--- src/rtl/varint_pkg.sv ---
// varint_pkg: shared types and constants for the varint arbiter slice.
// Contains the arbiter state encoding, default sizing and the size-flag values
// pushed alongside each 32-bit word into the varint input FIFO.
package varint_pkg;

    localparam int VARINT_NUM_REQ_DEF = 4;
    localparam int VARINT_IDX_W_DEF   = 8;

    // Size flag: MORE marks the low word of a 64-bit value, LAST the final word.
    localparam logic VARINT_SZ_LAST = 1'b0;
    localparam logic VARINT_SZ_MORE = 1'b1;

    typedef enum logic [1:0] {
        ARB     = 2'd0,
        PUSH_LO = 2'd1,
        PUSH_HI = 2'd2
    } varint_arb_state_t;

endpackage : varint_pkg

--- src/rtl/varint_rr_pick.sv ---
// varint_rr_pick: combinational one-hot winner selection.
// Default: round-robin search starting one past the last winner.
// With VARINT_ARB_FIXED_PRIO_EN defined: fixed priority, lowest index wins,
// and last_i is ignored.
module varint_rr_pick #(
    parameter int NUM_REQ = 4,
    parameter int PTR_W   = $clog2(NUM_REQ)
) (
    input  logic [NUM_REQ-1:0] req_i,
    input  logic [PTR_W-1:0]   last_i,
    output logic [NUM_REQ-1:0] grant_o,
    output logic [PTR_W-1:0]   winner_o,
    output logic               any_o
);

`ifdef VARINT_ARB_FIXED_PRIO_EN
    // Lowest-indexed valid request wins.
    always_comb begin
        grant_o  = '0;
        winner_o = '0;
        any_o    = 1'b0;
        for (int k = 0; k < NUM_REQ; k++) begin
            if (!any_o && req_i[k]) begin
                any_o      = 1'b1;
                grant_o[k] = 1'b1;
                winner_o   = PTR_W'(k);
            end else begin
                any_o = any_o;
            end
        end
    end
`else
    logic [PTR_W:0]   sum_s;
    logic [PTR_W-1:0] idx_s;

    // Walk the requests from last+1 around to last; first valid one wins.
    always_comb begin
        grant_o  = '0;
        winner_o = '0;
        any_o    = 1'b0;
        sum_s    = '0;
        idx_s    = '0;
        for (int k = 1; k <= NUM_REQ; k++) begin
            sum_s = {1'b0, last_i} + (PTR_W+1)'(k);
            if (sum_s >= (PTR_W+1)'(NUM_REQ)) begin
                sum_s = sum_s - (PTR_W+1)'(NUM_REQ);
            end else begin
                sum_s = sum_s;
            end
            idx_s = sum_s[PTR_W-1:0];
            if (!any_o && req_i[idx_s]) begin
                any_o          = 1'b1;
                grant_o[idx_s] = 1'b1;
                winner_o       = idx_s;
            end else begin
                any_o = any_o;
            end
        end
    end
`endif

endmodule : varint_rr_pick

--- src/rtl/varint_arb.sv ---
// varint_arb: shares the varint encoder input FIFO between NUM_REQ producers.
// One grant per value; a 64-bit value is pushed as low word (size MORE) then
// high word (size LAST) with no other requester's words in between.
// Build option: VARINT_ARB_FIXED_PRIO_EN selects fixed priority and drops the
// round-robin pointer register.
module varint_arb
    import varint_pkg::*;
#(
    parameter int NUM_REQ = VARINT_NUM_REQ_DEF,
    parameter int IDX_W   = VARINT_IDX_W_DEF
) (
    input  logic                     clk,
    input  logic                     reset,
    input  logic [NUM_REQ-1:0]       req_valid,
    input  logic [NUM_REQ-1:0]       req_is64,
    input  logic [NUM_REQ*64-1:0]    req_data,
    input  logic [NUM_REQ*IDX_W-1:0] req_index,
    output logic [NUM_REQ-1:0]       req_ack,
    input  logic                     varint_in_fifo_full,
    input  logic                     varint_in_fifo_empty,
    input  logic                     encoding,
    output logic                     varint_in_fifo_push,
    output logic [31:0]              varint_in_data,
    output logic                     varint_in_size_d,
    output logic [IDX_W-1:0]         varint_in_index_d,
    output logic                     idle
);

    localparam int PTR_W = $clog2(NUM_REQ);

    varint_arb_state_t state_q, state_d;
    logic [63:0]       data_q, data_d;
    logic              is64_q, is64_d;
    logic [IDX_W-1:0]  index_q, index_d;

    logic [PTR_W-1:0]   last_s;
    logic [NUM_REQ-1:0] grant_s;
    logic [PTR_W-1:0]   winner_s;
    logic               any_s;

    logic [63:0]      sel_data_s;
    logic             sel_is64_s;
    logic [IDX_W-1:0] sel_index_s;

`ifdef VARINT_ARB_FIXED_PRIO_EN
    assign last_s = '0;
`else
    logic [PTR_W-1:0] last_q, last_d;
    assign last_s = last_q;
`endif

    varint_rr_pick #(
        .NUM_REQ (NUM_REQ),
        .PTR_W   (PTR_W)
    ) u_pick (
        .req_i    (req_valid),
        .last_i   (last_s),
        .grant_o  (grant_s),
        .winner_o (winner_s),
        .any_o    (any_s)
    );

    // Route the granted requester's payload onto the capture bus.
    always_comb begin
        sel_data_s  = 64'd0;
        sel_is64_s  = 1'b0;
        sel_index_s = '0;
        for (int i = 0; i < NUM_REQ; i++) begin
            if (grant_s[i]) begin
                sel_data_s  = req_data[i*64 +: 64];
                sel_is64_s  = req_is64[i];
                sel_index_s = req_index[i*IDX_W +: IDX_W];
            end else begin
                sel_data_s  = sel_data_s;
            end
        end
    end

    // Next-state, capture and strobe logic; ack only in ARB, push only when not full.
    always_comb begin
        state_d             = state_q;
        data_d              = data_q;
        is64_d              = is64_q;
        index_d             = index_q;
`ifndef VARINT_ARB_FIXED_PRIO_EN
        last_d              = last_q;
`endif
        req_ack             = '0;
        varint_in_fifo_push = 1'b0;
        if (reset) begin
            state_d = ARB;
        end else begin
            case (state_q)
                ARB: begin
                    if (any_s) begin
                        req_ack = grant_s;
                        data_d  = sel_data_s;
                        is64_d  = sel_is64_s;
                        index_d = sel_index_s;
`ifndef VARINT_ARB_FIXED_PRIO_EN
                        last_d  = winner_s;
`endif
                        state_d = PUSH_LO;
                    end else begin
                        state_d = ARB;
                    end
                end
                PUSH_LO: begin
                    if (varint_in_fifo_full) begin
                        state_d = PUSH_LO;
                    end else begin
                        varint_in_fifo_push = 1'b1;
                        state_d = is64_q ? PUSH_HI : ARB;
                    end
                end
                PUSH_HI: begin
                    if (varint_in_fifo_full) begin
                        state_d = PUSH_HI;
                    end else begin
                        varint_in_fifo_push = 1'b1;
                        state_d = ARB;
                    end
                end
                default: begin
                    state_d = ARB;
                end
            endcase
        end
    end

    // Word, size flag and index presented to the FIFO come from the holding registers.
    always_comb begin
        if (state_q == PUSH_HI) begin
            varint_in_data   = data_q[63:32];
            varint_in_size_d = VARINT_SZ_LAST;
        end else begin
            varint_in_data   = data_q[31:0];
            varint_in_size_d = ((state_q == PUSH_LO) && is64_q) ? VARINT_SZ_MORE : VARINT_SZ_LAST;
        end
        varint_in_index_d = index_q;
    end

    assign idle = (state_q == ARB) & ~(|req_valid) & varint_in_fifo_empty & ~encoding;

    // State and holding registers; reset discards any partially pushed value.
    always_ff @(posedge clk) begin
        if (reset) begin
            state_q <= ARB;
            data_q  <= 64'd0;
            is64_q  <= 1'b0;
            index_q <= '0;
        end else begin
            state_q <= state_d;
            data_q  <= data_d;
            is64_q  <= is64_d;
            index_q <= index_d;
        end
    end

`ifndef VARINT_ARB_FIXED_PRIO_EN
    // Round-robin pointer; resets to the top so requester 0 wins first.
    always_ff @(posedge clk) begin
        if (reset) begin
            last_q <= PTR_W'(NUM_REQ - 1);
        end else begin
            last_q <= last_d;
        end
    end
`endif

endmodule : varint_arb

--- config.mk ---
export PLATFORM = ihp-sg13g2
export DESIGN_NAME = varint_arb
export DESIGN_NICKNAME = d
export VERILOG_FILES = /design/src/rtl/varint_pkg.sv /design/src/rtl/varint_rr_pick.sv /design/src/rtl/varint_arb.sv
export SDC_FILE = /design/constraint.sdc
export NUM_CORES = 1
export LEC_CHECK = 0
export BUFFER_PORTS_ARGS = -buffer_cell sg13g2_buf_4
export CAP_MARGIN = 20
export CORE_ASPECT_RATIO = 1.1
export CORE_UTILIZATION = 43
export CTS_BUF_LIST = sg13g2_buf_16
export DETAILED_ROUTE_END_ITERATION = 10
export PLACE_DENSITY = 0.8
export SYNTH_ARGS = -nofsm -noshare
export SYNTH_HDL_FRONTEND = slang
export SYNTH_SLANG_ARGS = --single-unit
--- constraint.sdc ---
create_clock -name clk -period 1.04 [get_ports clk]
set_clock_uncertainty 0.05 [all_clocks]
set_input_delay 0.104 -clock clk [delete_from_list [all_inputs] [get_ports clk]]
set_output_delay 0.104 -clock clk [all_outputs]
set_load 0.02 [all_outputs]
After elaboration in Yosys (flattened, before gate mapping)
Cells that the tools add are included.

operators by class
  add/subtract/negate cells = 8
  multipliers = 0
  divide/modulo/power cells = 0
  $lt $le $gt $ge = 12
  equality and inequality tests = 2
  shifts and indexed selects = 0
  muxes and demuxes = 58
  bitwise operators = 8
  reduce and logical (&&, ||, !) cells = 15

operators by type and width
  cell                                                                   count
  64-bit two-way mux                                                     4
  32-bit two-way mux                                                     1
  8-bit two-way mux                                                      4
  4-bit two-way mux                                                      7
  1-bit two-way mux                                                      22
  2-bit two-way mux                                                      11
  3-bit >= comparator, second input constant                             4
  2-bit by 3-bit < comparator with 1-bit output, second input constant   4
  4-bit bitwise OR                                                       3
  1-bit binary-select mux with 2-bit select                              4
  1-bit demux with 2-bit select                                          4
  2-bit by 1-bit >= comparator with 1-bit output, second input constant  4
  1-bit logical AND                                                      8
  2-bit by 1-bit subtractor with 2-bit output, second input constant     4
  2-bit by 2-bit adder with 3-bit output, second input constant          2
  2-bit case mux with 3 select lines                                     1
  4-bit OR reduction                                                     1
  2-bit by 1-bit adder with 3-bit output, second input constant          1
  2-bit by 3-bit adder with 3-bit output, second input constant          1
  1-bit bitwise AND                                                      3
  1-bit logical NOT                                                      3
  2-bit by 1-bit equality test with 1-bit output, second input constant  1
  2-bit equality test, second input constant                             1
  2-bit logical NOT                                                      1
  3 further kinds                                                        4

storage, ports and cells
  register bits = 77
  latch bits = 0
  memory bits (writable) = 0
  ROM bits = 0
  output and inout bits = 47
  memories = 0

Depth between registers and ports, before layout
Gate-level depths: netlist of run 1.

  depth in word-level cells = 19
  mapped depth = 9
  depth with buffers taken out = 5

Cells and area by module
A second synthesis of run 1 with hierarchy kept.

second synthesis, totals
  cell total of the unflattened synthesis = 727
  area total of the unflattened synthesis = 10,920.8 µm²

by module, submodules not included
  module          times used  cells each  area an instance (µm²)  sequential area each (µm²)
  varint_arb      1           691         10,548.9                3,772.1
  varint_rr_pick  1           36          371.9                   0.0

Least setup slack after synthesis of run 1
Ideal clock, no wire load.

  kind = reg-to-reg
  start point = register last_q[1]
  end point = register data_q[0]
  setup time = 0.138 ns
  data arrival time = 0.937 ns
  data required time = 0.852 ns
  slack = -0.085 ns
  cell stages (with the launch flop) = 10
  buffers on the path = 4
  clock period less this slack = 1.125 ns
  path through = dfrbpq_1 > buf_8 > buf_16 > a21oi_2 > nor2_1 > nor3_2 > buf_8 > buf_16 > a221oi_1 > a221oi_1

between the ends
  cells in the longest elaborated chain, start to end = 19

ends and longest elaborated chain
  element                                                                          RTL line           RTL
  from (decl)                                                                      varint_arb.sv:48   logic [PTR_W-1:0] last_q, last_d;
  from (signal assigned)                                                           varint_arb.sv:164  last_q <= PTR_W'(NUM_REQ - 1);
  from (signal assigned)                                                           varint_arb.sv:166  last_q <= last_d;
  branches (longest 19 deep; another with 2-bit by 1-bit adder with 3-bit output)  n/a
  to (signal assigned)                                                             varint_arb.sv:154  data_q <= data_d;
  to (decl)                                                                        varint_arb.sv:32   logic [63:0] data_q, data_d;

Several ways; the timed one is not identified. The select of a mux whose other input is x is not followed.
A chain may end at the register's enable or synchronous reset.

Worst setup path after layout of run 1
  start point = register last_q[1]
  end point = register data_q[58]

The elaborated chain is that of the path after synthesis.

==> flow_summary.toml, run 1 <==
[run_status]
status = "finished with violations"
violations = "max-fanout violations, negative setup slack"

[setup_path]
end_kind = "flip-flop"
r2r_slack_ps = -290
crit_end = "data_q[58]"
slowest_stage = "dfrbpq_2"
cp-startpoint = "last_q[1]"
cp.arrival_ps = 1340
r2r-end = "data_q[58]"
path_buf_inv = 4
start_kind = "flip-flop"
cp_max_fo = 8
crit_family = "buffers and inverters"
r2r_start = "last_q[1]"
max_stage_delay_ps = 210
reg2regPathDepth = 9
crit_cells = 9
worst-endpoint-required_ps = 1060
path_cells = "buf_1, nor2_2, o21ai_1, nor2_2, buf_8, buf_16, buf_16, a22oi_1, a221oi_1"
crit_type = "flip-flop to flip-flop"

[placed_design]
io_buffers = 347
finalWeightedCongestion = 0.616
place_area_mm2 = 0.0157
hpwl_um = 29100

[cts]
clk_pin_slew_ps = 20
cts_tree = "built"
cts_sinks = 77
cts-root-buf = "buf_16"
htree_levels = 4
cts_made_buffers = 17
worstSkewPairLatency_ps = 220
clock_path_buffers = 2

[logic_synthesis]
synthFlopType = "dfrbpq_1"
yosys_warnings = 1
synth_area_leader_cell = "dfrbpq_1"
synth_area_leaders = "dfrbpq_1, a221oi_1, buf_8"
synth_most_common_cell = "a221oi_1"
synth-seq-area-share = 0.383
postSynthCellCount = 586
synthDominantCellAreaShare = 0.383
syn_area_mm2 = 0.00986
synthTopCellsByCount = "a221oi_1, inv_1, dfrbpq_1, a22oi_1"
syn_area_per_cell_um2 = 16.8
synth.distinct_cells = 31
ys_seq_elements = 77

[grt]
gr-total-overflow = 0
grt_max_degree = 17
first_global_vias = 7026
grt_antenna_before_repair = 0
grt_usage = 0.133
grt_pass1_wl_um = 51800

[finish]
syn2layout_area_growth_pct = 85.2
postLayoutCoreUtil = 0.818
fillers = 819
final_nets = 1438
antenna_cells = 0
regArea_mm2 = 0.00378
drive_gt1_frac = 0.444
multi_input_area_mm2 = 0.00423
final_cell_area_mm2 = 0.0183

[power_and_ir_drop]
cellLeakagePower_nw = 487
vdd.ir_drop.worst_uv = 49700
p_per_area_mw_per_mm2 = 636

[sta]
drv_fanout = 1
whs_ps = 58.7
finalCritPeriodShare = 1.27
setup_viol = 115
hold_viol = 0
drv_slew = 0
rsz0062_at_grt = "yes"
clock.fmax_mhz = 754
fin_tns_setup_ps = -23660
fin_ws_ps = -286
worstMarginPinSlew_ps = 225
slew_headroom = 0.910
finalCriticalPeriod_ps = 1330

[routing]
vias = 6993
drt_wl_total_um = 37300
wl_metal3_um = 15200
drc_errors = 0
via_per_inst = 6.14
routedWlPerCell_um = 32.8
metal4_length_um = 2390
first_iter_violations = 541
dr.pass1.iters = 4
wl_metal2_um = 19700
antenna_left = 0

[floorplan]
die-area_mm2 = 0.0348
design.core.area_mm2 = 0.0223
n_tap_cell = 0
die_height_um = 194
start_util = 0.442
die_w_um = 179
rows = 41
pin_count = 348

[hold_path]
hold_class = "primary input to flip-flop"

[run]
cap_violations = 0
[state kept, by name, indices dropped and copies added, names as in the netlist]
name / cells
data_q: 64
last_q: 2
state_q: 2
varint_in_index_d: 8
is64_q: 1
[layout by cell type, fill, tap and decap left out, drive strengths merged, types with 7 or more instances in the layout]
master	n
nor2	14
nand2	37
tiehi	77
dfrbpq	77
buf	544
nor2b	7
a221oi	149
a22oi	73
inv	85
o21ai	39
[kinds of logic after synthesis]
group,after synthesis,synth area share
mux,2,0.00368
compound gates,267,0.342
simple gates,84,0.0736
flops,77,0.383
other cells,1,0.000736
buf+inv,155,0.198
[tightest hold or removal path, delay by kind of cell]
kind / cells / cell delay (ps)
AO/OA/AOI/OAI: 2 / 130
buffers and inverters: 1 / 60
[stage by stage]
stage                     instances  power, mW  setup slack (ps)
final                          1138       11.6              -286
after CTS                      1132       11.4              -239
after global routing           1138       12.0              -352
after floorplan                 662       6.30             -84.6
after global placement         1087       7.44              -213
after detailed placement       1087       7.50              -243
[power by group]
part / switching [mW] / total [mW] / internal (mW)
clock: 1.04 / 3.40 / 2.36
combinational: 1.50 / 3.61 / 2.10
sequential: 0.116 / 4.60 / 4.48
total: 2.66 / 11.6 / 8.95
[how the worst min path moves through the flow]
stage                       start  cells past startpoint  slack [ps]    endpoint
floorplan           req_data[231]                      2         200  data_q[39]
global placement            reset                      2         210      is64_q
detailed placement          reset                      2         220      is64_q
CTS                 req_data[201]                      3          50   data_q[9]
global route        req_data[237]                      3          40  data_q[45]
finish              req_data[199]                      3          60   data_q[7]
[routing by layer]
metal	up-vias	global-route usage	share of wire
Metal5	-	0	0
Metal4	0	0.00931	0.064
Metal3	339	0.193	0.41
Metal2	3267	0.349	0.53
Metal1	3387	-	-
[area by class of cell]
type / instances / area share
repair buffers: 529 / 0.462
multi-input cells: 353 / 0.232
flip-flops and latches: 77 / 0.207
clock buffers: 17 / 0.0422
tie cells: 77 / 0.0306
inverters: 82 / 0.0252
clock inverters: 3 / 0.000894
[what timing repair did]
| item | CTS | global route |
|---|---|---|
| setup endpoints to repair | 113 | 115 |
| setup buffers | 25 | 11 |
| pin swaps | 97 | 90 |
| hold buffers | 2 | 0 |
| gates resized for setup | 106 | 49 |
| endpoints found under the hold margin | 1 | 0 |
No activity file was read; power rests on OpenSTA's default activity.
==> inputs of run 2 (changes only) <==
--- a/config.mk
+++ b/config.mk
@@ -9,9 +9,10 @@
 export CAP_MARGIN = 20
 export CORE_ASPECT_RATIO = 1.1
 export CORE_UTILIZATION = 43
-export CTS_BUF_LIST = sg13g2_buf_16
+export CTS_BUF_LIST = sg13g2_buf_2 sg13g2_buf_4 sg13g2_buf_8
 export DETAILED_ROUTE_END_ITERATION = 10
 export PLACE_DENSITY = 0.8
+export SETUP_SLACK_MARGIN = 0.2
 export SYNTH_ARGS = -nofsm -noshare
 export SYNTH_HDL_FRONTEND = slang
 export SYNTH_SLANG_ARGS = --single-unit
==> flow_summary.toml, run 2 (synthesis gave the netlist of run 1 again) <==
[run_status]
status = "finished with violations"
violations = "max-fanout violations, negative setup slack"

[cts]
clk_pin_slew_ps = 30
htree_levels = 4
cts_sinks = 77
cts_made_buffers = 17
worstSkewPairLatency_ps = 230
clock_path_buffers = 2
cts-root-buf = "buf_8"
cts_tree = "built"

[sta]
drv_slew = 0
whs_ps = 50.1
setup_viol = 115
finalCriticalPeriod_ps = 1390
drv_fanout = 1
hold_viol = 0
slew_headroom = 0.902
rsz0062_at_grt = "yes"
fin_tns_setup_ps = -28160
clock.fmax_mhz = 717
fin_ws_ps = -355
worstMarginPinSlew_ps = 245
finalCritPeriodShare = 1.34

[finish]
syn2layout_area_growth_pct = 79.2
final_cell_area_mm2 = 0.0177
final_cell_mix = "buf_4, a221oi_1, inv_1"
largest_reg_flops = 64
final_nets = 1462
postLayoutCoreUtil = 0.792
layout_commonest_cell = "buf_4"
antenna_cells = 0
fillers = 889
drive_gt1_frac = 0.458
top_register = "data_q"
regArea_mm2 = 0.00378
multi_input_area_mm2 = 0.00423
final_cells = 1174

[power_and_ir_drop]
p_per_area_mw_per_mm2 = 584
vdd.ir_drop.worst_uv = 19800
power_mw = 10.3
cellLeakagePower_nw = 494

[floorplan]
rows = 41
die_height_um = 194
start_util = 0.442
n_tap_cell = 0
pin_count = 348
design.core.area_mm2 = 0.0223
die_w_um = 179
die-area_mm2 = 0.0348

[grt]
first_global_vias = 6985
gr-total-overflow = 0
grt_pass1_wl_um = 51300
grt_usage = 0.132
grt_antenna_before_repair = 0
grt_max_degree = 17

[routing]
drt_wl_total_um = 36200
routedWlPerCell_um = 30.9
antenna_left = 0
vias = 7083
via_per_inst = 6.03
first_iter_violations = 582
drc_errors = 0
dr.pass1.iters = 5

[placed_design]
hpwl_um = 29300
place_inst = 1093
finalWeightedCongestion = 0.607
place_area_mm2 = 0.0158
place_ws_ps = -389
io_buffers = 347

[setup_path]
crit_type = "flip-flop to flip-flop"
reg2regPathDepth = 10
cp_max_fo = 8
path_buf_inv = 5
path_common_cell = "buf_2"
start_kind = "flip-flop"
max_stage_delay_ps = 210
r2r-end = "data_q[58]"
end_kind = "flip-flop"
crit_family = "buffers and inverters"
r2r_start = "last_q[1]"
cp.arrival_ps = 1420
path_cells = "buf_2, nor2_2, o21ai_1, nor2_2, buf_2, buf_8, buf_8, buf_2, a22oi_1, a221oi_1"
slowest_stage = "dfrbpq_2"
r2r_slack_ps = -350
worst-endpoint-required_ps = 1060

[run]
cap_violations = 0

[hold_path]
worstHoldEndpoint = "data_q[43]"
hold_path_startpoint = "req_data[235]"
hold_depth = 3
hold_class = "primary input to flip-flop"
## run 2: changes by cell type in the layout (fill, tap and decap cells not counted), moves of 2 or more
cell / previous run / this run
buf_2: 19 / 56
buf_4: 344 / 353
nand2_1: 31 / 29
nand2_2: 6 / 8
buf_1: 74 / 80
buf_8: 63 / 81
buf_16: 44 / 11
## run 2: tightest hold or removal path: cells and delay by family
kind | cells | cell delay [ps]
AO/OA/AOI/OAI | 2 | 130
buffers and inverters | 1 | 60
## run 2: cell type report
type | instances | share of cell area
clock buffer | 29 | 0.0288
multi-input combinational | 353 | 0.240
tie | 77 | 0.0316
inverter | 82 | 0.0255
clock inverter | 3 | 0.000924
timing repair buffer | 553 | 0.460
sequential | 77 | 0.214
## run 2: per-layer routing
| metal | global-route usage | up-vias | routed length (um) |
|---|---|---|---|
| Metal4 | 0.000905 | 2 | 1720 |
| Metal3 | 0.194 | 310 | 15000 |
| Metal2 | 0.351 | 3304 | 19500 |
| Metal1 | - | 3467 | - |
| Metal5 | 0 | - | 45 |
## run 2: report_power, final
group / internal (mW) / switching (mW) / total (mW)
Combinational: 1.97 / 1.49 / 3.46
Clock: 1.42 / 0.858 / 2.28
Sequential: 4.48 / 0.114 / 4.59
## run 2: how the worst max path moves through the flow
stage	from	to	slack (ps)	cells after the start
3_5_place_dp	last_q[1]	data_q[6]	-390	9
5_1_grt	last_q[1]	data_q[13]	-440	10
3_3_place_gp	last_q[1]	data_q[55]	-260	8
2_1_floorplan	last_q[1]	data_q[0]	-80	9
4_1_cts	last_q[1]	data_q[61]	-300	9
6_report	last_q[1]	data_q[58]	-350	10
## run 2: timing repair
item                                   in CTS  in global routing
pin swaps                                  68                 58
gates resized for setup                   104                 23
endpoints found under the hold margin       2                  0
setup buffers                              29                 19
hold buffers                                1                  0
setup endpoints to repair                 115                115
==> inputs of run 3 (changes only) <==
--- a/config.mk
+++ b/config.mk
@@ -11,7 +11,7 @@
 export CORE_UTILIZATION = 43
 export CTS_BUF_LIST = sg13g2_buf_2 sg13g2_buf_4 sg13g2_buf_8
 export DETAILED_ROUTE_END_ITERATION = 10
-export PLACE_DENSITY = 0.8
+export PLACE_DENSITY = 0.82
 export SETUP_SLACK_MARGIN = 0.2
 export SYNTH_ARGS = -nofsm -noshare
 export SYNTH_HDL_FRONTEND = slang
==> flow_summary.toml, run 3 (synthesis gave the netlist of run 1 again) <==
[routing]
routedWlPerCell_um = 32.0
drt_wl_total_um = 37500
dr.pass1.iters = 5
first_iter_violations = 573
vias = 7141
drc_errors = 0
via_per_inst = 6.09
antenna_left = 0

[setup_path]
cp_max_fo = 8
start_kind = "flip-flop"
worst-endpoint-required_ps = 1070
path_cells = "buf_2, a221oi_1, nor2_2, buf_8, buf_16, buf_16, a22oi_1, a221oi_1"
cp.arrival_ps = 1410
end_kind = "flip-flop"
r2r-end = "varint_in_index_d[3]"
reg2regPathDepth = 8
crit_type = "flip-flop to flip-flop"
r2r_slack_ps = -330
r2r_start = "last_q[1]"
max_stage_delay_ps = 250
slowest_stage = "a221oi_1"

[sta]
rsz0062_at_grt = "yes"
setup_viol = 114
hold_viol = 0
clock.fmax_mhz = 728
worstMarginPinSlew_ps = 266
drv_fanout = 1
drv_slew = 0
fin_tns_setup_ps = -29890
slew_headroom = 0.894
fin_ws_ps = -333
finalCritPeriodShare = 1.32
finalCriticalPeriod_ps = 1370

[floorplan]
design.core.area_mm2 = 0.0223
n_tap_cell = 0
die_height_um = 194
start_util = 0.442
die-area_mm2 = 0.0348
die_w_um = 179
pin_count = 348
rows = 41

[power_and_ir_drop]
power_switching_mw = 2.54
seqPwrFrac = 0.434
p_per_area_mw_per_mm2 = 580
pwr-share-clk = 0.218
power_mw = 10.6
switching_share = 0.240
cellLeakagePower_nw = 476
internal-power_mw = 8.03
combPwrFrac = 0.348
vdd.ir_drop.worst_uv = 9170

[hold_path]
hold_path_startpoint = "req_data[248]"
worstHoldEndpoint = "data_q[56]"
hold_class = "primary input to flip-flop"
hold_depth = 3

[finish]
final_nets = 1460
final_cell_mix = "buf_4, a221oi_1, buf_1"
layout_commonest_cell = "buf_4"
syn2layout_area_growth_pct = 84.6
drive_gt1_frac = 0.451
antenna_cells = 0
final_cell_area_mm2 = 0.0182
top_register = "data_q"
largest_reg_flops = 64

[cts]
worstSkewPairLatency_ps = 230
clk_pin_slew_ps = 30
cts_tree = "built"
clock_path_buffers = 2
cts_made_buffers = 17
htree_levels = 4
cts_sinks = 77
cts-root-buf = "buf_8"

[placed_design]
io_buffers = 347
place_ws_ps = -307
hpwl_um = 29300
finalWeightedCongestion = 0.610
place_area_mm2 = 0.0158

[grt]
gr-total-overflow = 0
first_global_vias = 7075
grt_max_degree = 17
grt_pass1_wl_um = 51700
grt_antenna_before_repair = 0
grt_usage = 0.134

[run_status]
violations = "max-fanout violations, negative setup slack"
status = "finished with violations"

[run]
cap_violations = 0
-- run 3: changes by cell type in the layout (fill, tap and decap cells not counted), sizes merged --
cell / change
dlygate4sd3: -1
buf: -1
-- run 3: how the worst max path moves through the flow --
stage | depth (start not counted) | startpoint | to
floorplan | 9 | last_q[1] | data_q[0]
global placement | 7 | last_q[1] | data_q[10]
detailed placement | 9 | req_valid[1] | varint_in_index_d[2]
CTS | 8 | state_q[0] | varint_in_data[17]
global route | 7 | last_q[0] | req_ack[1]
finish | 8 | last_q[1] | varint_in_index_d[3]
-- run 3: what timing repair did --
item,in CTS,in global routing
pin swaps,89,100
hold buffers,0,0
setup buffers,21,18
resized for setup,104,63
setup endpoints to repair,115,115
hold endpoints to repair,0,0
-- run 3: power groups by stage --
stage	Sequential, mW	Clock, mW	Combinational (mW)
floorplan	4.60	0	1.72
global placement	4.60	0	2.82
detailed placement	4.62	0	2.87
CTS	4.59	2.33	3.41
global route	4.61	2.45	3.89
finish	4.59	2.30	3.68
-- run 3: per-layer routing --
metal | vias to the layer above | track usage | routed length (um) | share of wire
Metal4 | 4 | 0.00724 | 2530 | 0.068
Metal2 | 3316 | 0.356 | 20200 | 0.54
Metal1 | 3451 | - | - | -
Metal3 | 370 | 0.190 | 14700 | 0.39
Metal5 | - | 0 | 18 | 0.00048
-- run 3: per-stage QoR --
stage / instances / hold slack [ps] / utilization
finish: 1172 / 46.0 / 0.816
global route: 1172 / 20.4 / 0.816
CTS: 1154 / 26.6 / 0.784
detailed placement: 1101 / 243 / 0.707
global placement: 1100 / 240 / 0.706
floorplan: 662 / 198 / -
-- run 3: layout make-up --
cell class                      instances  area [um^2]
Timing Repair Buffer                  551         8620
Multi-Input combinational cell        353         4270
Fill cell                             858         4110
Sequential cell                        77         3780
Tie cell                               77          559
Clock buffer                           29          510
Inverter                               82          450
Clock inverter                          3         16.3
-- run 3: critical path, delay by kind of cell (launching register included) --
family	cells	cell delay [ps]
AND/OR/NAND/NOR	1	150
buffers and inverters	4	370
AO/OA/AOI/OAI	3	460
flip-flops	1	210
